This run uses the ASAP7 PDK with modified .lib files. The gates' delay, capacitance and power values were changed, so the results differ from those of the original ASAP7. The other PDK files (.lef, .gds, wire RC) are unchanged.

## src/rtl/wisc_pkg.sv

```systemverilog
`default_nettype none
// ============================================================================
// Module   : wisc_pkg
// Brief    : Shared WISC datapath widths, opcodes and flag-update classes.
// Revision : 1.0
// ============================================================================
package wisc_pkg;

    localparam int DW = 16;
    localparam int RW = 4;

    localparam logic [3:0] OP_ADD    = 4'h0;
    localparam logic [3:0] OP_SUB    = 4'h1;
    localparam logic [3:0] OP_XOR    = 4'h2;
    localparam logic [3:0] OP_RED    = 4'h3;
    localparam logic [3:0] OP_SLL    = 4'h4;
    localparam logic [3:0] OP_SRA    = 4'h5;
    localparam logic [3:0] OP_ROR    = 4'h6;
    localparam logic [3:0] OP_PADDSB = 4'h7;
    localparam logic [3:0] OP_LW     = 4'h8;
    localparam logic [3:0] OP_SW     = 4'h9;
    localparam logic [3:0] OP_LLB    = 4'hA;
    localparam logic [3:0] OP_LHB    = 4'hB;
    localparam logic [3:0] OP_B      = 4'hC;
    localparam logic [3:0] OP_BR     = 4'hD;
    localparam logic [3:0] OP_PCS    = 4'hE;
    localparam logic [3:0] OP_HLT    = 4'hF;

    typedef enum logic [1:0] {
        FC_NONE = 2'd0,
        FC_Z    = 2'd1,
        FC_ZVN  = 2'd2
    } flag_class_e;

    function automatic flag_class_e flag_class(input logic [3:0] op);
        flag_class_e fc;
        case (op)
            OP_ADD, OP_SUB:                 fc = FC_ZVN;
            OP_XOR, OP_SLL, OP_SRA, OP_ROR: fc = FC_Z;
            default:                        fc = FC_NONE;
        endcase
        return fc;
    endfunction

endpackage
`default_nettype wire

```

## src/rtl/ex_mem_stage_flag_reg.sv

```systemverilog
`default_nettype none
// ============================================================================
// Module   : flag_reg
// Brief    : Architectural Z/V/N flags, updated per opcode class on accept.
// Revision : 1.0
// ============================================================================
module flag_reg #(
    parameter int DW = 16
) (
    input  logic          clk,
    input  logic          rst,
    input  logic          acc,
    input  logic [3:0]    opcode,
    input  logic [DW-1:0] result,
    input  logic          ovfl,
    output logic          flag_z,
    output logic          flag_v,
    output logic          flag_n
);
    import wisc_pkg::*;

    flag_class_e fc;
    logic        res_zero;

    assign fc       = flag_class(opcode);
    assign res_zero = (result == '0);

    always_ff @(posedge clk or posedge rst) begin
        if (rst) begin
            flag_z <= 1'b0;
            flag_v <= 1'b0;
            flag_n <= 1'b0;
        end else if (acc) begin
            case (fc)
                FC_ZVN: begin
                    flag_z <= res_zero;
                    flag_v <= ovfl;
                    flag_n <= result[DW-1];
                end
                FC_Z: begin
                    flag_z <= res_zero;
                end
                default: begin
                end
            endcase
        end
    end

endmodule
`default_nettype wire

```

## src/rtl/ex_mem_stage.sv

```systemverilog
`default_nettype none
// ============================================================================
// Module   : ex_mem_stage
// Brief    : EX/MEM pipeline register with flags, halt latch and perf counters.
// Revision : 1.0
// ============================================================================
module ex_mem_stage #(
    parameter int DW = 16,
    parameter int RW = 4,
    parameter int CW = 16
) (
    input  logic          clk,
    input  logic          rst,
    input  logic          stall,
    input  logic          flush,
    input  logic          ex_valid,
    input  logic [3:0]    ex_opcode,
    input  logic [DW-1:0] ex_result,
    input  logic          ex_ovfl,
    input  logic [DW-1:0] ex_store_data,
    input  logic [RW-1:0] ex_rd,
    input  logic          ex_regwrite,
    input  logic          ex_memread,
    input  logic          ex_memwrite,
    output logic          mem_valid,
    output logic [DW-1:0] mem_result,
    output logic [DW-1:0] mem_store_data,
    output logic [RW-1:0] mem_rd,
    output logic          mem_regwrite,
    output logic          mem_memread,
    output logic          mem_memwrite,
    output logic          flag_z,
    output logic          flag_v,
    output logic          flag_n,
    output logic          halted,
    output logic [CW-1:0] retired_cnt,
    output logic [CW-1:0] bubble_cnt
);
    import wisc_pkg::*;

    logic adv;
    logic acc;
    logic is_hlt;

    // Stall dominates flush: a flush raised during a stall only acts once stall drops.
    assign adv    = !stall;
    assign acc    = adv && ex_valid && !flush && !halted;
    assign is_hlt = (ex_opcode == OP_HLT);

    always_ff @(posedge clk or posedge rst) begin
        if (rst) begin
            mem_valid      <= 1'b0;
            mem_result     <= '0;
            mem_store_data <= '0;
            mem_rd         <= '0;
            mem_regwrite   <= 1'b0;
            mem_memread    <= 1'b0;
            mem_memwrite   <= 1'b0;
            halted         <= 1'b0;
            retired_cnt    <= '0;
            bubble_cnt     <= '0;
        end else if (acc) begin
            mem_valid      <= 1'b1;
            mem_result     <= ex_result;
            mem_store_data <= ex_store_data;
            mem_rd         <= ex_rd;
            // HLT travels down the pipe as a valid slot with no side effects.
            mem_regwrite   <= ex_regwrite && !is_hlt;
            mem_memread    <= ex_memread  && !is_hlt;
            mem_memwrite   <= ex_memwrite && !is_hlt;
            if (is_hlt) begin
                halted <= 1'b1;
            end
            retired_cnt    <= retired_cnt + CW'(1);
        end else if (adv) begin
            mem_valid      <= 1'b0;
            mem_regwrite   <= 1'b0;
            mem_memread    <= 1'b0;
            mem_memwrite   <= 1'b0;
            bubble_cnt     <= bubble_cnt + CW'(1);
        end
    end

    flag_reg #(
        .DW (DW)
    ) u_flag_reg (
        .clk    (clk),
        .rst    (rst),
        .acc    (acc),
        .opcode (ex_opcode),
        .result (ex_result),
        .ovfl   (ex_ovfl),
        .flag_z (flag_z),
        .flag_v (flag_v),
        .flag_n (flag_n)
    );

endmodule
`default_nettype wire

```

## config.mk

```make
export PLATFORM = asap7
export DESIGN_NAME = ex_mem_stage
export DESIGN_NICKNAME = d
export VERILOG_FILES = /design/src/rtl/wisc_pkg.sv /design/src/rtl/ex_mem_stage_flag_reg.sv /design/src/rtl/ex_mem_stage.sv
export SDC_FILE = /design/constraint.sdc
export NUM_CORES = 1
export LEC_CHECK = 0
export ABC_CLOCK_PERIOD_IN_PS = 300
export BC_NLDM_LIB_FILES = /design/modified/asap7sc7p5t_AO_RVT_FF_nldm_211120.lib /design/modified/asap7sc7p5t_INVBUF_RVT_FF_nldm_220122.lib /design/modified/asap7sc7p5t_OA_RVT_FF_nldm_211120.lib /design/modified/asap7sc7p5t_SIMPLE_RVT_FF_nldm_211120.lib /design/modified/asap7sc7p5t_SEQ_RVT_FF_nldm_220123.lib
export BUFFER_PORTS_ARGS = -buffer_cell BUFx4_ASAP7_75t_R
export CORE_MARGIN = 1.5
export CORE_UTILIZATION = 40
export CORNER = BC
export DETAILED_ROUTE_END_ITERATION = 7
export GPL_TIMING_DRIVEN = 0
export PLACE_DENSITY = 0.62
export SYNTH_ARGS = -nofsm -noshare
export SYNTH_HDL_FRONTEND = slang
export SYNTH_SLANG_ARGS = --single-unit
```

## constraint.sdc

```tcl
# times in ps, capacitances in fF
create_clock -name clk -period 300 [get_ports clk]
set_input_delay 60 -clock clk [delete_from_list [all_inputs] [get_ports clk]]
set_output_delay 60 -clock clk [all_outputs]
set_load 2 [all_outputs]
```

## asap7_excerpts/config.mk

```make
# Some lines of asap7/config.mk
# A value set with ?= is a default, which the design's own settings replace.
export DONT_USE_CELLS          = *x1p*_ASAP7* *xp*_ASAP7*
export DONT_USE_CELLS          += SDF* ICG*
export IO_PLACER_H             ?= M4
export IO_PLACER_V             ?= M5
export MIN_ROUTING_LAYER       ?= M2
export MIN_CLK_ROUTING_LAYER   ?= M4
export MAX_ROUTING_LAYER       ?= M7
```

## asap7_excerpts/tech.lef

```lef
# Some lines of asap7/lef/asap7_tech_1x_201209.lef
LAYER M2
  TYPE ROUTING ;
  DIRECTION HORIZONTAL ;
  WIDTH 0.018 ;
  PITCH 0.045 0.036 ;
END M2
LAYER M3
  TYPE ROUTING ;
  DIRECTION VERTICAL ;
  PITCH 0.036 ;
  WIDTH 0.018 ;
END M3
LAYER M4
  TYPE ROUTING ;
  DIRECTION HORIZONTAL ;
  PITCH 0.048 ;
  WIDTH 0.024 ;
END M4
LAYER M5
  TYPE ROUTING ;
  DIRECTION VERTICAL ;
  PITCH 0.048 ;
  WIDTH 0.024 ;
END M5
LAYER M6
  TYPE ROUTING ;
  DIRECTION HORIZONTAL ;
  PITCH 0.064 ;
  WIDTH 0.032 ;
END M6
LAYER M7
  TYPE ROUTING ;
  DIRECTION VERTICAL ;
  PITCH 0.064 ;
  WIDTH 0.032 ;
  TYPE ROUTING ;
  DIRECTION VERTICAL ;
END M7
# Some lines of asap7/lef/asap7sc7p5t_28_R_1x_220121a.lef
SITE asap7sc7p5t
  CLASS CORE ;
  SIZE 0.054 BY 0.270 ;
END asap7sc7p5t
```

## asap7_excerpts/setRC.tcl

```tcl
# Some lines of asap7/setRC.tcl
# kohm/um and fF/um, for estimates until the routed wires are extracted.
set_layer_rc -layer M2 -resistance 4.62311E-02 -capacitance 1.84542E-01
set_layer_rc -layer M3 -resistance 3.63251E-02 -capacitance 1.53955E-01
set_layer_rc -layer M4 -resistance 2.03083E-02 -capacitance 1.89434E-01
set_layer_rc -layer M5 -resistance 1.93005E-02 -capacitance 1.71593E-01
set_layer_rc -layer M6 -resistance 1.18619E-02 -capacitance 1.76146E-01
set_layer_rc -layer M7 -resistance 1.25311E-02 -capacitance 1.47030E-01
set_wire_rc -signal -resistance 3.23151E-02 -capacitance 1.73323E-01
set_wire_rc -clock -resistance 5.13971E-02 -capacitance 1.44549E-01
```

## asap7_excerpts/modified/cells.lib

```liberty
/* Modified .lib (not the original ASAP7 values) */
/* An excerpt, not the whole library; the values are the modified ones that the flow read. Cells:
   for some kinds of gate, the type with the most total area after synthesis of the first run. It
   also covers part of the worst setup path after layout of the first run. Some of that path's arcs
   have their delay table, with only the index points near the path's slews and loads. Further
   tables are examples, with their first few index points only. All files have the units and
   conditions of the first. Other cells, attributes and tables are omitted. */
/* /design/modified/asap7sc7p5t_AO_RVT_FF_nldm_211120.lib (modified) */
library (asap7sc7p5t_AO_RVT_FF_nldm_211120) {
  delay_model : table_lookup;
  capacitive_load_unit (1,ff);
  leakage_power_unit : "1pW";
  time_unit : "1ps";
  voltage_unit : "1V";
  nom_voltage : 0.77;
  lu_table_template (delay_template_7x7_x1) {
    variable_1 : input_net_transition;
    variable_2 : total_output_net_capacitance;
  }
  cell (AO22x1_ASAP7_75t_R) {
    area : 0.13122;
    leakage_power () {
      value : 67.5649;
    }
    pin (Y) {
      direction : output;
      function : "(A1 * A2) + (B1 * B2)";
      timing () {
        related_pin : "A1";
        timing_sense : positive_unate;
        timing_type : combinational;
        cell_rise (delay_template_7x7_x1) {
          index_1 ("5, 10, 20");
          index_2 ("0.72, 1.44");
          values ( \
            "10.5783, 12.2698", \
            "11.2338, 12.9231", \
            "12.4722, 14.1695" \
          );
        }
      }
    }
    pin (A1) {
      direction : input;
      capacitance : 0.303038;
    }
    pin (A2) {
      direction : input;
      capacitance : 0.329298;
    }
    pin (B1) {
      direction : input;
      capacitance : 0.320825;
    }
    pin (B2) {
      direction : input;
      capacitance : 0.340274;
    }
  }
}
/* /design/modified/asap7sc7p5t_INVBUF_RVT_FF_nldm_220122.lib (modified) */
library (asap7sc7p5t_INVBUF_RVT_FF_nldm_211120) {
  lu_table_template (delay_template_7x7_x1) {
    variable_1 : input_net_transition;
    variable_2 : total_output_net_capacitance;
  }
  cell (BUFx2_ASAP7_75t_R) {
    area : 0.0729;
    leakage_power () {
      value : 104.374;
    }
    pin (Y) {
      direction : output;
      function : "A";
    }
    pin (A) {
      direction : input;
      capacitance : 0.594353;
    }
  }
  cell (BUFx6f_ASAP7_75t_R) {
    area : 0.1458;
    pin (Y) {
      direction : output;
      function : "A";
      timing () {
        related_pin : "A";
        timing_sense : positive_unate;
        timing_type : combinational;
        cell_fall (delay_template_7x7_x1) {
          index_1 ("20, 40");
          index_2 ("5.76, 11.52");
          values ( \
            "19.1698, 22.0427", \
            "23.9454, 26.9516" \
          );
        }
      }
    }
    pin (A) {
      direction : input;
      capacitance : 1.37315;
    }
  }
  cell (INVx1_ASAP7_75t_R) {
    area : 0.04374;
    leakage_power () {
      value : 25.7668;
    }
    pin (Y) {
      direction : output;
      function : "!A";
      timing () {
        related_pin : "A";
        timing_sense : negative_unate;
        timing_type : combinational;
        cell_rise (delay_template_7x7_x1) {
          index_1 ("5, 10, 20");
          index_2 ("0.72, 1.44");
          values ( \
            "4.37585, 6.03971", \
            "5.62111, 7.45655", \
            "7.38339, 9.82141" \
          );
        }
      }
    }
    pin (A) {
      direction : input;
      capacitance : 0.690553;
    }
  }
}
/* /design/modified/asap7sc7p5t_OA_RVT_FF_nldm_211120.lib (modified) */
library (asap7sc7p5t_OA_RVT_FF_nldm_211120) {
  lu_table_template (delay_template_7x7_x1) {
    variable_1 : input_net_transition;
    variable_2 : total_output_net_capacitance;
  }
  power_lut_template (power_template_7x7_x1) {
    variable_1 : input_transition_time;
    variable_2 : total_output_net_capacitance;
  }
  cell (OA21x2_ASAP7_75t_R) {
    area : 0.10206;
    leakage_power () {
      value : 80.5072;
    }
    pin (Y) {
      direction : output;
      function : "(A1 * B) + (A2 * B)";
      timing () {
        related_pin : "A1";
        timing_sense : positive_unate;
        timing_type : combinational;
        cell_rise (delay_template_7x7_x1) {
          index_1 ("5, 10, 20");
          index_2 ("1.44, 2.88, 5.76");
          values ( \
            "13.2553, 15.4, 19.0736", \
            "14.4939, 16.6391, 20.3099", \
            "16.8685, 18.9916, 22.655" \
          );
        }
      }
      internal_power () {
        related_pin : "B";
        when : "(!A1 * A2)";
        rise_power (power_template_7x7_x1) {
          index_1 ("5, 10");
          index_2 ("1.44, 2.88");
          values ( \
            "0.181302, 0.189692", \
            "0.176375, 0.184209" \
          );
        }
      }
    }
    pin (A1) {
      direction : input;
      capacitance : 0.463768;
    }
    pin (A2) {
      direction : input;
      capacitance : 0.486368;
    }
    pin (B) {
      direction : input;
      capacitance : 0.477241;
    }
  }
}
/* /design/modified/asap7sc7p5t_SIMPLE_RVT_FF_nldm_211120.lib (modified) */
library (asap7sc7p5t_SIMPLE_RVT_FF_nldm_250407) {
  lu_table_template (delay_template_7x7) {
    variable_1 : input_net_transition;
    variable_2 : total_output_net_capacitance;
  }
  power_lut_template (power_template_7x7) {
    variable_1 : input_transition_time;
    variable_2 : total_output_net_capacitance;
  }
  cell (AND2x2_ASAP7_75t_R) {
    area : 0.08748;
    cell_leakage_power : 90.4756;
    leakage_power () {
      value : 90.4756;
    }
    pin (Y) {
      direction : output;
      function : "(A * B)";
      timing () {
        related_pin : "A";
        timing_sense : positive_unate;
        timing_type : combinational;
        cell_rise (delay_template_7x7) {
          index_1 ("5, 10, 20");
          index_2 ("1.44, 2.88");
          values ( \
            "9.67547, 11.3322", \
            "10.3213, 11.9764", \
            "11.4738, 13.1378" \
          );
        }
      }
    }
    pin (A) {
      direction : input;
      capacitance : 0.41849;
    }
    pin (B) {
      direction : input;
      capacitance : 0.426988;
    }
  }
  cell (NAND2x1_ASAP7_75t_R) {
    area : 0.08748;
    cell_leakage_power : 83.246;
    leakage_power () {
      value : 83.246;
    }
    pin (Y) {
      direction : output;
      function : "(!A) + (!B)";
      timing () {
        related_pin : "A";
        timing_sense : negative_unate;
        timing_type : combinational;
        cell_rise (delay_template_7x7) {
          index_1 ("5, 10, 20");
          index_2 ("0.72, 1.44");
          values ( \
            "4.96316, 6.24461", \
            "6.01215, 7.30125", \
            "7.86835, 9.40218" \
          );
        }
      }
    }
    pin (A) {
      direction : input;
      capacitance : 0.884764;
    }
    pin (B) {
      direction : input;
      capacitance : 0.886051;
    }
  }
  cell (NOR2x1_ASAP7_75t_R) {
    area : 0.08748;
    cell_leakage_power : 45.8729;
    leakage_power () {
      value : 45.8729;
    }
    pin (Y) {
      direction : output;
      function : "(!A * !B)";
      timing () {
        related_pin : "A";
        timing_sense : negative_unate;
        timing_type : combinational;
        cell_rise (delay_template_7x7) {
          index_1 ("5, 10");
          index_2 ("0.72, 1.44");
          values ( \
            "4.53052, 5.7919", \
            "5.3443, 6.64594" \
          );
        }
      }
    }
    pin (A) {
      direction : input;
      capacitance : 0.904235;
    }
    pin (B) {
      direction : input;
      capacitance : 0.916478;
    }
  }
  cell (OR3x1_ASAP7_75t_R) {
    area : 0.08748;
    pin (Y) {
      direction : output;
      function : "(A) + (B) + (C)";
      timing () {
        related_pin : "A";
        timing_sense : positive_unate;
        timing_type : combinational;
        cell_fall (delay_template_7x7) {
          index_1 ("10, 20, 40");
          index_2 ("0.72, 1.44, 2.88");
          values ( \
            "20.5767, 23.3104, 27.8682", \
            "23.6245, 26.3559, 30.9139", \
            "28.3905, 31.2146, 35.8899" \
          );
        }
      }
    }
    pin (A) {
      direction : input;
      capacitance : 0.53603;
    }
    pin (B) {
      direction : input;
      capacitance : 0.502813;
    }
    pin (C) {
      direction : input;
      capacitance : 0.52994;
    }
  }
  cell (OR4x1_ASAP7_75t_R) {
    area : 0.10206;
    cell_leakage_power : 60.7782;
    leakage_power () {
      value : 60.7782;
    }
    pin (Y) {
      direction : output;
      function : "(A) + (B) + (C) + (D)";
    }
    pin (A) {
      direction : input;
      capacitance : 0.538683;
    }
    pin (B) {
      direction : input;
      capacitance : 0.503189;
    }
    pin (C) {
      direction : input;
      capacitance : 0.502114;
    }
    pin (D) {
      direction : input;
      capacitance : 0.516963;
    }
  }
  cell (OR5x1_ASAP7_75t_R) {
    area : 0.11664;
    pin (Y) {
      direction : output;
      function : "(A) + (B) + (C) + (D) + (E)";
      timing () {
        related_pin : "D";
        timing_sense : positive_unate;
        timing_type : combinational;
        cell_fall (delay_template_7x7) {
          index_1 ("10, 20, 40");
          index_2 ("0.72, 1.44, 2.88");
          values ( \
            "34.1852, 37.5842, 43.088", \
            "35.9542, 39.3531, 44.8539", \
            "38.9395, 42.3693, 47.9005" \
          );
        }
      }
    }
    pin (A) {
      direction : input;
      capacitance : 0.465219;
    }
    pin (B) {
      direction : input;
      capacitance : 0.428432;
    }
    pin (C) {
      direction : input;
      capacitance : 0.426789;
    }
    pin (D) {
      direction : input;
      capacitance : 0.427122;
    }
    pin (E) {
      direction : input;
      capacitance : 0.460552;
    }
  }
  cell (TIEHIx1_ASAP7_75t_R) {
    area : 0.04374;
    cell_leakage_power : 0.968628;
    leakage_power () {
      value : 0.968628;
    }
    pin (H) {
      direction : output;
      function : "1";
    }
  }
  cell (XNOR2x1_ASAP7_75t_R) {
    area : 0.17496;
    pin (Y) {
      direction : output;
      function : "(A * B) + (!A * !B)";
      timing () {
        related_pin : "B";
        timing_sense : non_unate;
        timing_type : combinational;
        cell_rise (delay_template_7x7) {
          index_1 ("10, 20");
          index_2 ("0.72, 1.44");
          values ( \
            "6.95799, 8.5008", \
            "8.38616, 10.1871" \
          );
        }
      }
    }
    pin (A) {
      direction : input;
      capacitance : 1.73166;
    }
    pin (B) {
      direction : input;
      capacitance : 1.75022;
    }
  }
  cell (XNOR2x2_ASAP7_75t_R) {
    area : 0.16038;
    cell_leakage_power : 125.036;
    leakage_power () {
      value : 125.036;
    }
    pin (Y) {
      direction : output;
      function : "(A * B) + (!A * !B)";
      internal_power () {
        related_pin : "B";
        rise_power (power_template_7x7) {
          index_1 ("5, 10");
          index_2 ("1.44, 2.88");
          values ( \
            "0.820006, 0.832947", \
            "0.812173, 0.824339" \
          );
        }
      }
    }
    pin (A) {
      direction : input;
      capacitance : 1.11471;
    }
    pin (B) {
      direction : input;
      capacitance : 1.04477;
    }
  }
}
/* /design/modified/asap7sc7p5t_SEQ_RVT_FF_nldm_220123.lib (modified) */
library (asap7sc7p5t_SEQ_RVT_FF_nldm_220123) {
  lu_table_template (delay_template_7x7) {
    variable_1 : input_net_transition;
    variable_2 : total_output_net_capacitance;
  }
  power_lut_template (passive_power_template_7x1) {
    variable_1 : input_transition_time;
  }
  cell (DFFASRHQNx1_ASAP7_75t_R) {
    area : 0.37908;
    leakage_power () {
      value : 244.059;
    }
    pin (QN) {
      direction : output;
      function : "IQN";
      timing () {
        related_pin : "CLK";
        timing_sense : non_unate;
        timing_type : rising_edge;
        cell_fall (delay_template_7x7) {
          index_1 ("5, 10, 20, 40");
          index_2 ("2.88, 5.76");
          values ( \
            "52.835, 63.7206", \
            "54.5728, 65.4551", \
            "57.742, 68.6249", \
            "62.4175, 73.3092" \
          );
        }
      }
    }
    pin (CLK) {
      direction : input;
      capacitance : 0.477994;
      internal_power () {
        when : "(!D * !RESETN * !SETN * !QN)";
        rise_power (passive_power_template_7x1) {
          index_1 ("5, 10, 20");
          values ( \
            "0.250875, 0.247245, 0.243729" \
          );
        }
      }
    }
    pin (D) {
      direction : input;
      capacitance : 0.592258;
    }
    pin (RESETN) {
      direction : input;
      capacitance : 0.762764;
    }
    pin (SETN) {
      direction : input;
      capacitance : 1.10624;
    }
    ff (IQN,IQNN) {
      clear : "!SETN";
      clocked_on : "CLK";
      next_state : "!D";
      preset : "!RESETN";
    }
  }
}
```

# results with the modified .lib
== Word level (Yosys, flattened, before mapping) ==
Cells that the tools add are included.
Widths: inputs -> output; s select.

* Register bits: 76
* Logic and storage cells: 51

* Add/sub/neg operators: 2
* Equality and inequality tests: 9
* Bitwise operators: 2
* Reduce and logical (&&, ||, !) cells: 19
* Mux-type cells: 6

{| class="wikitable"
|+ Operator list
! operator !! count
|-
| $add 16x1->16 const B || 2
|-
| $logic_not 16->1 || 1
|-
| $eq 4x3->1 const B || 3
|-
| $reduce_and 2->1 || 4
|-
| $logic_and 1x1->1 || 6
|-
| $mux 1 || 5
|-
| $eq 4x1->1 const B || 1
|-
| $eq 4x2->1 const B || 1
|-
| $eq 4x4->1 const B || 1
|-
| $logic_not 1->1 || 4
|-
| $logic_not 4->1 || 1
|-
| $pmux 2 s2 || 1
|-
| $reduce_or 2->1 || 2
|-
| $reduce_or 4->1 || 1
|-
| $eq 2x1->1 const B || 1
|-
| $eq 2x2->1 const B || 1
|-
| $ne 2x1->1 const B || 1
|-
| $not 1->1 || 2
|}

== Longest topological paths before layout ==
Gate-level depths: netlist of the first run.

* Word-level depth: 6
* Gate-level depth with buffers: 6
* Depth with buffers taken out: 4

== Hierarchy ==
A second synthesis of the first run with hierarchy kept.

* Cell total of the unflattened synthesis: 340
* Area total of the unflattened synthesis: 51.292 um^2

{| class="wikitable"
|+ By module, submodules not included
! module !! area an instance (um^2) !! instances !! cells each
|-
| ex_mem_stage || 47.910 || 1 || 312
|-
| flag_reg || 3.383 || 1 || 28
|}

== Worst setup path before layout of the first run ==
No wires, ideal clock.

* Kind: reg-to-reg
* From: reg retired_cnt[1]
* To: reg retired_cnt[7]
* Cell stages (with the launch flop): 6
* Path slack: 96.8 ps
* Path buffers: 1
* Data arrival time: 186.8 ps
* Setup time: 16.4 ps
* Period minus slack after synthesis: 203.2 ps
* Path through: DFFASRHQNx1 -> OR3x1 -> OR5x1 -> BUFx6f -> OR4x2 -> XNOR2x2

* Longest elaborated chain between the ends: 1

{| class="wikitable"
|+ RTL lines
! what !! line !! RTL
|-
| start: declaration || ex_mem_stage.sv:36 || <nowiki>output logic [CW-1:0] retired_cnt,</nowiki>
|-
| start signal: assignment || ex_mem_stage.sv:74 || <nowiki>retired_cnt <= retired_cnt + CW'(1);</nowiki>
|-
| $add 16x1->16 || ex_mem_stage.sv:74 ||
|}

Every way passes these cells.
A chain may end at the register's enable or synchronous reset.

== Worst setup path after layout of the first run ==
* From: reg retired_cnt[1]
* To: reg retired_cnt[15]

Same word-level chain as after synthesis.

== Use of the excerpt's cells after synthesis of the first run ==
{| class="wikitable"
|+ Cells by type
! cell !! count !! area of all instances (um^2)
|-
| DFFASRHQNx1 || 76 || 28.810
|-
| XNOR2x2 || 25 || 4.010
|-
| OA21x2 || 38 || 3.878
|-
| INVx1 || 80 || 3.499
|-
| NAND2x1 || 39 || 3.412
|-
| OR4x1 || 15 || 1.531
|-
| OR3x1 || 13 || 1.137
|-
| OR5x1 || 9 || 1.050
|-
| BUFx2 || 10 || 0.729
|-
| AND2x2 || 7 || 0.612
|-
| AO22x1 || 3 || 0.394
|-
| XNOR2x1 || 2 || 0.350
|-
| NOR2x1 || 3 || 0.262
|-
| BUFx6f || 1 || 0.146
|-
| TIEHIx1 || 1 || 0.044
|-
| other types (10) || 17 || 2.012
|-
| total || 339 || 51.876
|}

== Cell delays on the worst setup path of the routed design of the first run ==
With extracted wires. A load is pins plus wire; the timer also models wire resistance, so a delay can differ from the table's value at that load.

* Kind: reg-to-reg
* Clock arrival at the launching flip-flop: 49.3 ps

{| class="wikitable"
|+ Arcs
! cell !! timing arc !! transitions !! wire delay to the input (ps) !! slew at the input (ps) !! load (fF) !! cell delay (ps)
|-
| DFFASRHQNx1 || CLK to QN || rise to fall || 0.0 || 17.6 || 3.83 || 60.2
|-
| OR3x1 || A to Y || fall to fall || 0.5 || 37.3 || 0.57 || 27.1
|-
| OR5x1 || E to Y || fall to fall || 0.0 || 8.9 || 2.40 || 41.3
|-
| BUFx6f || A to Y || fall to fall || 0.3 || 22.6 || 8.04 || 20.5
|-
| OR5x1 || D to Y || fall to fall || 1.5 || 12.8 || 1.83 || 39.5
|-
| XNOR2x1 || B to Y || fall to rise || 0.1 || 19.2 || 0.66 || 8.1
|}

* Data arrival time: 248.7 ps
* Required time: 335.1 ps
* Path slack: 86.5 ps

# results with the modified .lib
==> results of run 1 <==
layer usage:
layer  routed length (um)  share of wire [%]  track usage (%)  vias to the layer above
M7                      0                  0                0                        -
M6                      0                  0                0                        0
M5                     82                7.0            3.973                        0
M4                    116                 10            3.226                       77
M3                    489                 42            11.78                      223
M2                    475                 41            16.01                     2008
M1                      -                  -                -                     1400
synthesized netlist by cell type:
library cell             number
BUFx6f_ASAP7_75t_R            1
NOR2x1_ASAP7_75t_R            3
XNOR2x2_ASAP7_75t_R          25
OA21x2_ASAP7_75t_R           38
AOI21x1_ASAP7_75t_R           1
TIEHIx1_ASAP7_75t_R           1
OR5x1_ASAP7_75t_R             9
DFFASRHQNx1_ASAP7_75t_R      76
AND2x2_ASAP7_75t_R            7
INVx1_ASAP7_75t_R            80
OR3x4_ASAP7_75t_R             1
OAI21x1_ASAP7_75t_R           6
NAND2x1_ASAP7_75t_R          39
AND3x1_ASAP7_75t_R            1
AO21x1_ASAP7_75t_R            2
AO22x1_ASAP7_75t_R            3
OR2x2_ASAP7_75t_R             2
AO211x2_ASAP7_75t_R           1
BUFx2_ASAP7_75t_R            10
NOR3x1_ASAP7_75t_R            1
OR3x1_ASAP7_75t_R            13
OR2x4_ASAP7_75t_R             1
OR4x1_ASAP7_75t_R            15
XNOR2x1_ASAP7_75t_R           2
OR4x2_ASAP7_75t_R             1
final cells by class:
class,count,area (sq um)
fillers,716,53.10
flip-flops and latches,76,28.81
multi-input cells,171,18.65
repair buffers,125,12.98
inverters,80,3.514
tie cells,76,3.324
well taps,82,2.391
clock buffers,16,1.895
plain buffers,11,0.8748
final timing paths:
kind / endpoint / slack (ps) / startpoint / cells past startpoint
setup / recovery: retired_cnt[15] / 86 / retired_cnt[1] / 5
hold / removal: mem_memread / 21 / ex_memread / 2
setup reg to reg: retired_cnt[15] / 86 / retired_cnt[1] / 5
hold reg to reg: mem_valid / 39 / mem_valid / 1
max in group asynchronous: retired_cnt[12] / 199 / rst / 3
min in group asynchronous: mem_store_data[7] / 32 / rst / 2
power breakdown:
part / switching, W / internal, W
combinational: 0.0000881 / 0.0000835
sequential: 0.0000292 / 0.000262
clock: 0.000123 / 0.0000936
state kept, by name, indices dropped and copies added (netlist names), 4 cells and up:
signal	count
mem_result	16
bubble_cnt	16
mem_rd	4
mem_store_data	16
retired_cnt	16
metrics by stage:
step	utilization (%)	hold WS (ps)	cell area (sq um)	total power, W
6_report	57.70	20.69	72.43	0.0006795
5_1_grt	57.70	14.46	72.43	0.0007072
4_1_cts	57.70	18.23	72.43	0.0006860
3_5_place_dp	56.19	38.86	70.54	0.0004710
3_3_place_gp	55.92	38.84	70.20	0.0004689
2_1_floorplan	-	37.44	55.16	0.0004024
kinds of logic (layout without fill, tap and decap cells):
kind of cell,Yosys count,count (layout)
and+or+nand+nor,93,93
buffers and inverters,91,232
DFF,76,76
AOI/OAI and AO/OA,51,51
xor gates and xnor gates,27,27
other,1,76
worst max-delay path, cell delays in order, from the launching register on:
cell and delay, ps:
DFFASRHQNx1_ASAP7_75t_R 60, OR3x1_ASAP7_75t_R 27, OR5x1_ASAP7_75t_R 41, BUFx6f_ASAP7_75t_R 20, OR5x1_ASAP7_75t_R 40, XNOR2x1_ASAP7_75t_R 8
==> results.json, run 1 <==
{
  "run_status": "completed",
  "routed-via-count": 3708,
  "synth_comb_area_leader": "simple AND/OR/NAND/NOR gates",
  "cts_resized": 0,
  "post_synth_and_or_nand_nor_area_fraction_pct": 16.95,
  "cts_hold_buffers": 0,
  "setup_slack_ps": 86.47,
  "design.die.area_sq_um": 207.0,
  "design.core.area_sq_um": 125.5,
  "drt_wl_total_um": 1164,
  "clkLatencyLatePin_ps": 50,
  "finalHoldViolCount": 0,
  "timing.critical_path.to_type": "flip-flop",
  "synth_top_area_cells": "DFFASRHQNx1_ASAP7_75t_R 56%, XNOR2x2_ASAP7_75t_R 7.7%, OA21x2_ASAP7_75t_R 7.5%, INVx1_ASAP7_75t_R 6.7%, NAND2x1_ASAP7_75t_R 6.6%",
  "synth.distinct_cells": 25,
  "synth_area_leader_cell": "DFFASRHQNx1_ASAP7_75t_R",
  "cts_max_level": 3,
  "maximum_number_of_pins_on_one_net_before_global_route_repair": 40,
  "clock_tree_from_tritoncts": "done",
  "path_clk_slew_ps": 18,
  "synthToLayoutAreaGrowth_pct": 39.63,
  "max-cap-violations": 0,
  "layout_worst_path_cycle_share_pct": 71.18,
  "port-buffer-count": 124,
  "num_antenna_cells": 0,
  "clock_sink_count": 76,
  "post_synth.cell_area_avg_sq_um": 0.1530,
  "timing_worst_slew_pin_value_ps": 104.4,
  "yosysSeqAreaShare_pct": 55.54,
  "initial_utilization_pct": 41.32,
  "die_width_um": 14.39,
  "place.detailed.hpwl_um": 910.6,
  "report.final.setup_viol": 0,
  "fin_cells": 637,
  "globalplace.congestion": 0.5692,
  "rows": 41,
  "syn-cell-area_sq_um": 51.88,
  "preCtsSetupSlack_ps": 81.24,
  "post_route_cells_drive_above_1_share_pct": 41.26,
  "synthXorXnorAreaFrac_pct": 8.404,
  "holdCritPathClass": "primary input to flip-flop",
  "startpoint_type": "flip-flop",
  "finalMaxSlewViolations": 0,
  "critPathKind": "flip-flop to flip-flop",
  "ios": 125,
  "final_nets": 599,
  "vdd.ir_drop.worst_v": 0.005077,
  "required_time_worst_endpoint_ps": 335,
  "achievable-frequency_mhz": 4683,
  "synth_adder_area_share_pct": 0,
  "gr-total-overflow": 0,
  "first_pass_iters": 3,
  "detail_route.wl_per_cell_um": 1.827,
  "timing.critical_path.fanout_max": 10,
  "wire_length_of_the_first_global_routing_pass_um": 1853,
  "vias_cell": 5.821,
  "cellLeakagePower_nw": 50.46,
  "place.detailed.instances": 621,
  "layout_common_cells": "133 x BUFx4_ASAP7_75t_R, 79 x INVx1_ASAP7_75t_R, 76 x DFFASRHQNx1_ASAP7_75t_R, 76 x TIEHIx1_ASAP7_75t_R, 39 x NAND2x1_ASAP7_75t_R",
  "final.min_clock_period_ps": 213.5,
  "power_per_cell_area_nw_per_um2": 9382,
  "yosys.area.top_type_share_pct": 55.54,
  "first_global_vias": 3443,
  "max-slew-margin-rel_pct": 67.39,
  "fin_tns_setup_ps": 0,
  "critPathArrivalTime_ps": 249,
  "synth.yosys.warnings": 1,
  "drt_iter0_drc": 54,
  "cts_buffers": 9,
  "fin_skew_ps": 2.506,
  "compound_gate_fraction_of_synth_area_pct": 10.60,
  "post_synth_inst_count": 339,
  "cts_buffer_depth": 2,
  "clk_root_buffer_cell": "BUFx4_ASAP7_75t_R",
  "remaining_drc_errors": 0,
  "detail-route-antenna-nets": 0,
  "fp.dieH_um": 14.39,
  "cts_setup_buffers": 0,
  "rsz0062_at_grt": "false",
  "synth.ff_latch_count": 76,
  "grtUsageTotal_pct": 6.987,
  "layout.cells.most_common": "BUFx4_ASAP7_75t_R"
}
Note: power is estimated with default switching activity, not from simulation.
==> inputs of run 2 (changes only) <==
--- a/config.mk
+++ b/config.mk
@@ -5,7 +5,8 @@
 export SDC_FILE = /design/constraint.sdc
 export NUM_CORES = 1
 export LEC_CHECK = 0
-export ABC_CLOCK_PERIOD_IN_PS = 300
+export ABC_AREA = 1
+export ABC_CLOCK_PERIOD_IN_PS = 180
 export BC_NLDM_LIB_FILES = /design/modified/asap7sc7p5t_AO_RVT_FF_nldm_211120.lib /design/modified/asap7sc7p5t_INVBUF_RVT_FF_nldm_220122.lib /design/modified/asap7sc7p5t_OA_RVT_FF_nldm_211120.lib /design/modified/asap7sc7p5t_SIMPLE_RVT_FF_nldm_211120.lib /design/modified/asap7sc7p5t_SEQ_RVT_FF_nldm_220123.lib
 export BUFFER_PORTS_ARGS = -buffer_cell BUFx4_ASAP7_75t_R
 export CORE_MARGIN = 1.5
@@ -13,7 +14,7 @@
 export CORNER = BC
 export DETAILED_ROUTE_END_ITERATION = 7
 export GPL_TIMING_DRIVEN = 0
-export PLACE_DENSITY = 0.62
+export PLACE_DENSITY = 0.63
 export SYNTH_ARGS = -nofsm -noshare
 export SYNTH_HDL_FRONTEND = slang
 export SYNTH_SLANG_ARGS = --single-unit
==> constraint.sdc (replaced) <==
# times in ps, capacitances in fF
create_clock -name clk -period 180 [get_ports clk]
set_input_delay 36 -clock clk [delete_from_list [all_inputs] [get_ports clk]]
set_output_delay 36 -clock clk [all_outputs]
set_load 2 [all_outputs]
# results with the modified .lib
==> results.json, run 2 <==
{
  "post_route_cells_drive_above_1_share_pct": 35.16,
  "post-layout-total-power_w": 0.001746,
  "post_synth_and_or_nand_nor_area_fraction_pct": 27.77,
  "cts_buffer_depth": 2,
  "maximum_number_of_pins_on_one_net_before_global_route_repair": 47,
  "slowest_delay_ps": 59,
  "cts_max_level": 3,
  "initial_utilization_pct": 40.82,
  "synthToLayoutAreaGrowth_pct": 42.92,
  "clock_sink_count": 76,
  "fin_cells": 782,
  "synth.distinct_cells": 25,
  "area.sequential_sq_um": 28.81,
  "timing.critical_path.cells": "INVx1 -> BUFx4",
  "critPathBufInv": 2,
  "port-buffer-count": 124,
  "synth_comb_area_leader": "simple AND/OR/NAND/NOR gates",
  "pwr-share-seq_pct": 34.2,
  "report.final.setup_viol": 0,
  "synth.ff_latch_count": 76,
  "run_status": "completed",
  "grtUsagem4_pct": 4.158,
  "achievable-frequency_mhz": 5745,
  "holdCritPathClass": "primary input to async pin",
  "first_pass_iters": 4,
  "power_per_cell_area_nw_per_um2": 20920,
  "vdd.ir_drop.worst_v": 0.004819,
  "design.die.area_sq_um": 227.5,
  "critPathArrivalTime_ps": 138,
  "rows": 44,
  "synthMostInstantiatedCell": "INVx1_ASAP7_75t_R",
  "max-cap-violations": 0,
  "synth_top_flop_cell": "DFFASRHQNx1_ASAP7_75t_R",
  "cts_buffers": 9,
  "layout.cells.most_common": "BUFx4_ASAP7_75t_R",
  "timing.critical_path.fanout_max": 4,
  "vias_cell": 5.659,
  "final_nets": 738,
  "place.detailed.hpwl_um": 1037,
  "fp.dieH_um": 15.08,
  "critPathSlowestCell": "DFFASRHQNx1_ASAP7_75t_R",
  "startpoint_type": "flip-flop",
  "yosysSeqAreaShare_pct": 49.34,
  "cpLargestDelayFamily": "flip-flops",
  "gr-total-overflow": 0,
  "remaining_drc_errors": 0,
  "path_clk_slew_ps": 18,
  "grtUsageTotal_pct": 7.347,
  "clock_tree_from_tritoncts": "done",
  "finalHoldViolCount": 0,
  "routed-via-count": 4425,
  "final.min_clock_period_ps": 174.1,
  "use_m2_pct": 15.92,
  "grt_most_used_layer": "M2",
  "finalMaxSlewViolations": 0,
  "layout_worst_path_cycle_share_pct": 96.70,
  "first_global_vias": 4219,
  "power.switching_fraction_pct": 41.02,
  "preCtsSetupSlack_ps": 34.14,
  "layout_common_cells": "130 x BUFx4_ASAP7_75t_R, 89 x INVx1_ASAP7_75t_R, 76 x DFFASRHQNx1_ASAP7_75t_R, 76 x TIEHIx1_ASAP7_75t_R, 69 x NOR2x1_ASAP7_75t_R",
  "critPathKind": "flip-flop to output port",
  "hold_slack_ps": 1.303,
  "clkLatencyLatePin_ps": 51,
  "synthXorXnorAreaFrac_pct": 3.096,
  "post_synth.cell_area_avg_sq_um": 0.1380,
  "layout.filler_cells": 793,
  "multiInputGateArea_sq_um": 24.41,
  "globalplace.congestion": 0.5293,
  "max-slew-margin-rel_pct": 70.45,
  "grt_use_m3_pct": 13.37,
  "die_width_um": 15.08,
  "drt_iter0_drc": 109,
  "synth_top_area_cells": "DFFASRHQNx1_ASAP7_75t_R 49%, NOR2x1_ASAP7_75t_R 10%, INVx1_ASAP7_75t_R 6.7%, AND3x1_ASAP7_75t_R 5.1%, NAND2x1_ASAP7_75t_R 5.1%",
  "yosys.area.top_type_share_pct": 49.34,
  "detail-route-antenna-nets": 0,
  "num_antenna_cells": 0,
  "m2Wirelength_um": 531,
  "ios": 125,
  "post_synth_inst_count": 423,
  "syn-cell-area_sq_um": 58.39,
  "internal_cell_power_w": 0.001030,
  "power_frac_clock_pct": 19.1,
  "place.detailed.instances": 711,
  "clk_root_buffer_cell": "BUFx4_ASAP7_75t_R",
  "setup_slack_ps": 5.939,
  "routed-wl-m3_um": 605,
  "timing_worst_slew_pin_value_ps": 94.55,
  "wl_m4_um": 159,
  "cellLeakagePower_nw": 49.62,
  "design.core.area_sq_um": 143.1,
  "compound_gate_fraction_of_synth_area_pct": 10.94,
  "postSynth.asyncResetShare_pct": 100.0,
  "synth_area_leader_cell": "DFFASRHQNx1_ASAP7_75t_R",
  "yosys-top-cells-count": "90 x INVx1_ASAP7_75t_R, 76 x DFFASRHQNx1_ASAP7_75t_R, 69 x NOR2x1_ASAP7_75t_R",
  "power.share.combinational_pct": 46.7,
  "wire_length_of_the_first_global_routing_pass_um": 2142,
  "synth_adder_area_share_pct": 0,
  "required_time_worst_endpoint_ps": 144,
  "fin_skew_ps": 4.049,
  "timing.critical_path.to_type": "output port",
  "p_switching_w": 0.0007162,
  "synth.yosys.warnings": 1,
  "detail_route.wl_per_cell_um": 1.731,
  "drt_wl_total_um": 1354
}
==> run 2: power by group through the flow <==
stage                     clock [W]  sequential [W]  combinational [W]
final                      0.000333        0.000598           0.000815
after global routing       0.000359        0.000606           0.000866
after CTS                  0.000341        0.000610           0.000744
after detailed placement          0        0.000637           0.000699
after global placement            0        0.000637           0.000692
after floorplan                   0        0.000625           0.000457
==> run 2: worst register-to-register path, delay by kind of cell, from the launching register on <==
family	cells	stage delay, ps
flip-flops	1	56
AND/OR/NAND/NOR	4	46
buffers and inverters	1	18
XOR/XNOR	1	19
==> run 2: final timing paths <==
check / cells past startpoint / slack (ps) / from / to
worst min register to register: 1 / 41 / mem_regwrite / mem_regwrite
worst max register to register: 6 / 30 / retired_cnt[0] / retired_cnt[12]
worst min-delay path: 2 / 1 / rst / bubble_cnt[2]
min in group clk: 3 / 3 / ex_result[2] / mem_result[2]
worst max-delay path: 2 / 6 / retired_cnt[8] / retired_cnt[8]
max in group asynchronous: 3 / 112 / rst / retired_cnt[7]
==> run 2: area by class of cell <==
class,count,share of cell area (%)
Multi-Input combinational cell,243,29.25
Clock buffer,15,1.869
Sequential cell,76,34.52
Tap cell,88,3.075
Inverter,92,4.874
Timing Repair Buffer,180,21.05
Clock inverter,1,0.08735
Tie cell,76,3.983
Buffer,11,1.293
==> run 2: per-stage QoR <==
step	util, %	cell area [sq um]	setup TNS (ps)
after global routing	58.34	83.46	-1.040
after global placement	53.75	76.89	-896.6
after detailed placement	53.98	77.23	0
after CTS	56.16	80.34	0
final	58.34	83.46	0
after floorplan	-	61.67	0
==> run 2: logic make-up after synthesis <==
kind of cell	count (synthesis)
xor gates and xnor gates	11
DFF	76
other	1
AOI/OAI and AO/OA	63
buffers and inverters	103
and+or+nand+nor	169
==> run 2: routing by layer <==
metal  share of wire (%)  vias up
M1                     -     1741
M2                    39     2371
M3                    45      246
M4                    12       67
M5                   4.3        0
M6                     0        0
M7                     0        -
==> run 2: repair_timing <==
item,4_1_cts,5_1_grt
gates resized for setup,0,3
hold endpoints to repair,7,11
setup endpoints to repair,11,16
hold buffers,7,11
cloned,0,0
setup buffers,11,26
==> inputs of run 3 (changes only) <==
--- a/config.mk
+++ b/config.mk
@@ -6,7 +6,7 @@
 export NUM_CORES = 1
 export LEC_CHECK = 0
 export ABC_AREA = 1
-export ABC_CLOCK_PERIOD_IN_PS = 180
+export ABC_CLOCK_PERIOD_IN_PS = 143
 export BC_NLDM_LIB_FILES = /design/modified/asap7sc7p5t_AO_RVT_FF_nldm_211120.lib /design/modified/asap7sc7p5t_INVBUF_RVT_FF_nldm_220122.lib /design/modified/asap7sc7p5t_OA_RVT_FF_nldm_211120.lib /design/modified/asap7sc7p5t_SIMPLE_RVT_FF_nldm_211120.lib /design/modified/asap7sc7p5t_SEQ_RVT_FF_nldm_220123.lib
 export BUFFER_PORTS_ARGS = -buffer_cell BUFx4_ASAP7_75t_R
 export CORE_MARGIN = 1.5
==> constraint.sdc (replaced) <==
# times in ps, capacitances in fF
create_clock -name clk -period 143 [get_ports clk]
set_input_delay 28.6 -clock clk [delete_from_list [all_inputs] [get_ports clk]]
set_output_delay 28.6 -clock clk [all_outputs]
set_load 2 [all_outputs]
# results with the modified .lib
==> results.json, run 3 (synthesis gave the netlist of run 2 again) <==
{
  "startpoint_type": "flip-flop",
  "layout.cells.most_common": "INVx1_ASAP7_75t_R",
  "critPathBufInv": 2,
  "vdd.ir_drop.worst_v": 0.006631,
  "routed-via-count": 4715,
  "final_nets": 799,
  "drt_wl_total_um": 1428,
  "timing_worst_slew_pin_value_ps": 103.9,
  "final.min_clock_period_ps": 160.8,
  "drt_iter0_drc": 78,
  "critPathArrivalTime_ps": 132,
  "cts_buffer_depth": 2,
  "detail_route.wl_per_cell_um": 1.694,
  "cts_max_level": 3,
  "ios": 125,
  "layout_common_cells": "89 x INVx1_ASAP7_75t_R, 76 x DFFASRHQNx1_ASAP7_75t_R, 76 x TIEHIx1_ASAP7_75t_R",
  "critPathSlowestCell": "DFFASRHQNx1_ASAP7_75t_R",
  "timing.critical_path.to_type": "output port",
  "globalplace.congestion": 0.5293,
  "design.die.area_sq_um": 227.5,
  "path_clk_slew_ps": 18,
  "detail-route-antenna-nets": 0,
  "port-buffer-count": 124,
  "die_width_um": 15.08,
  "timing.critical_path.cells": "INVx1 -> BUFx4f",
  "layout.core_utilization_pct": 62.80,
  "wire_length_of_the_first_global_routing_pass_um": 2290,
  "required_time_worst_endpoint_ps": 114,
  "clock_sink_count": 76,
  "timing.critical_path.fanout_max": 2,
  "place.detailed.hpwl_um": 1037,
  "synthToLayoutAreaGrowth_pct": 53.86,
  "layout_worst_path_cycle_share_pct": 112.5,
  "remaining_drc_errors": 0,
  "max-cap-violations": 0,
  "setup_slack_ps": -17.84,
  "run_status": "finished with violations",
  "grtUsageTotal_pct": 7.777,
  "cellLeakagePower_nw": 56.93,
  "hold_slack_ps": 2.610,
  "fin_cells": 843,
  "first_pass_iters": 3,
  "layout.filler_cells": 777,
  "report.final.setup_viol": 77,
  "first_global_vias": 4663,
  "post_route_cells_drive_above_1_share_pct": 40.93,
  "power_per_cell_area_nw_per_um2": 26040,
  "achievable-frequency_mhz": 6217,
  "vias_cell": 5.593,
  "clock_tree_from_tritoncts": "done",
  "cpLargestDelayFamily": "flip-flops",
  "max-slew-margin-rel_pct": 67.53,
  "critPathKind": "flip-flop to output port",
  "fin_skew_ps": 4.035,
  "fp.dieH_um": 15.08,
  "finalHoldViolCount": 0,
  "holdCritPathClass": "primary input to flip-flop",
  "slowest_delay_ps": 53,
  "cts_buffers": 9,
  "initial_utilization_pct": 40.82,
  "failed_checks": "negative setup slack",
  "timing.reg2reg.setup_slack_ps": -0.1,
  "rsz0062_at_grt": "true",
  "clkLatencyLatePin_ps": 51,
  "gr-total-overflow": 0,
  "clk_root_buffer_cell": "BUFx4_ASAP7_75t_R",
  "maximum_number_of_pins_on_one_net_before_global_route_repair": 47,
  "design.core.area_sq_um": 143.1,
  "finalMaxSlewViolations": 0,
  "num_antenna_cells": 0,
  "rows": 44,
  "place.detailed.instances": 711
}
## run 3: changes by cell type in the layout (fill, tap and decap cells not counted), sizes merged
| cell | delta |
|---|---|
| BUF | +61 |
## run 3: path summary, 6_finish.rpt
path | startpoint | endpoint | depth (start not counted)
worst min-delay path | ex_opcode[1] | u_flag_reg.flag_n | 5
min in group asynchronous | rst | bubble_cnt[3] | 3
worst min register to register | mem_valid | mem_valid | 2
worst max register to register | retired_cnt[12] | retired_cnt[15] | 8
worst max-delay path | retired_cnt[9] | retired_cnt[9] | 2
max in group asynchronous | rst | retired_cnt[15] | 4
## run 3: cell type report
cell class	count	area, sq um	area share (%)
tap	88	2.566	2.856
inverter	92	4.068	4.528
multi-input combinational	243	24.70	27.49
tie	76	3.324	3.700
clock inverter	1	0.07290	0.08114
clock buffer	15	1.560	1.736
buffer	11	1.196	1.331
timing repair buffer	241	23.55	26.21
sequential	76	28.81	32.07
## run 3: power breakdown
group / total [W] / leakage [nW] / internal, W / switching, W
logic: 0.00118 / 44.4 / 0.000547 / 0.000630
registers: 0.000743 / 11.1 / 0.000662 / 0.0000813
clock network: 0.000419 / 1.43 / 0.000157 / 0.000262
total: 0.00234 / 56.9 / 0.00137 / 0.000973
## run 3: timing repair
item,in CTS,in global routing
hold buffers,48,1
pin swaps,0,4
hold endpoints to repair,73,1
resized for setup,79,4
setup buffers,50,17
endpoints found under the setup margin,88,93
## run 3: per-layer routing
layer  vias to the layer above  GRT usage, %  routed length, um
M6                           0             0                  0
M7                           -             0                  0
M5                           0         2.802                 57
M4                          66         3.708                150
M1                        1862             -                  -
M2                        2535         16.70                554
M3                         252         14.94                665
## run 3: worst register-to-register path, stage delays in order (launching register included)
cell and delay (ps):
DFFASRHQNx1_ASAP7_75t_R 51, BUFx3_ASAP7_75t_R 17, BUFx3_ASAP7_75t_R 15, NOR2x1_ASAP7_75t_R 8, NAND2x1_ASAP7_75t_R 7, NOR3x1_ASAP7_75t_R 10, NAND2x1_ASAP7_75t_R 9, NAND2x1_ASAP7_75t_R 6
NAND2x2_ASAP7_75t_R 4
## run 3: metrics by stage
stage / setup WS [ps] / area [sq um] / total power [W] / setup TNS (ps)
finish: -17.84 / 89.84 / 0.002339 / -766.4
global route: -23.90 / 89.84 / 0.002448 / -1239
CTS: -19.12 / 88.02 / 0.002308 / -904.1
detailed placement: 2.596 / 77.23 / 0.001681 / 0
global placement: -43.39 / 76.89 / 0.001672 / -3146
floorplan: 9.276 / 61.67 / 0.001363 / 0
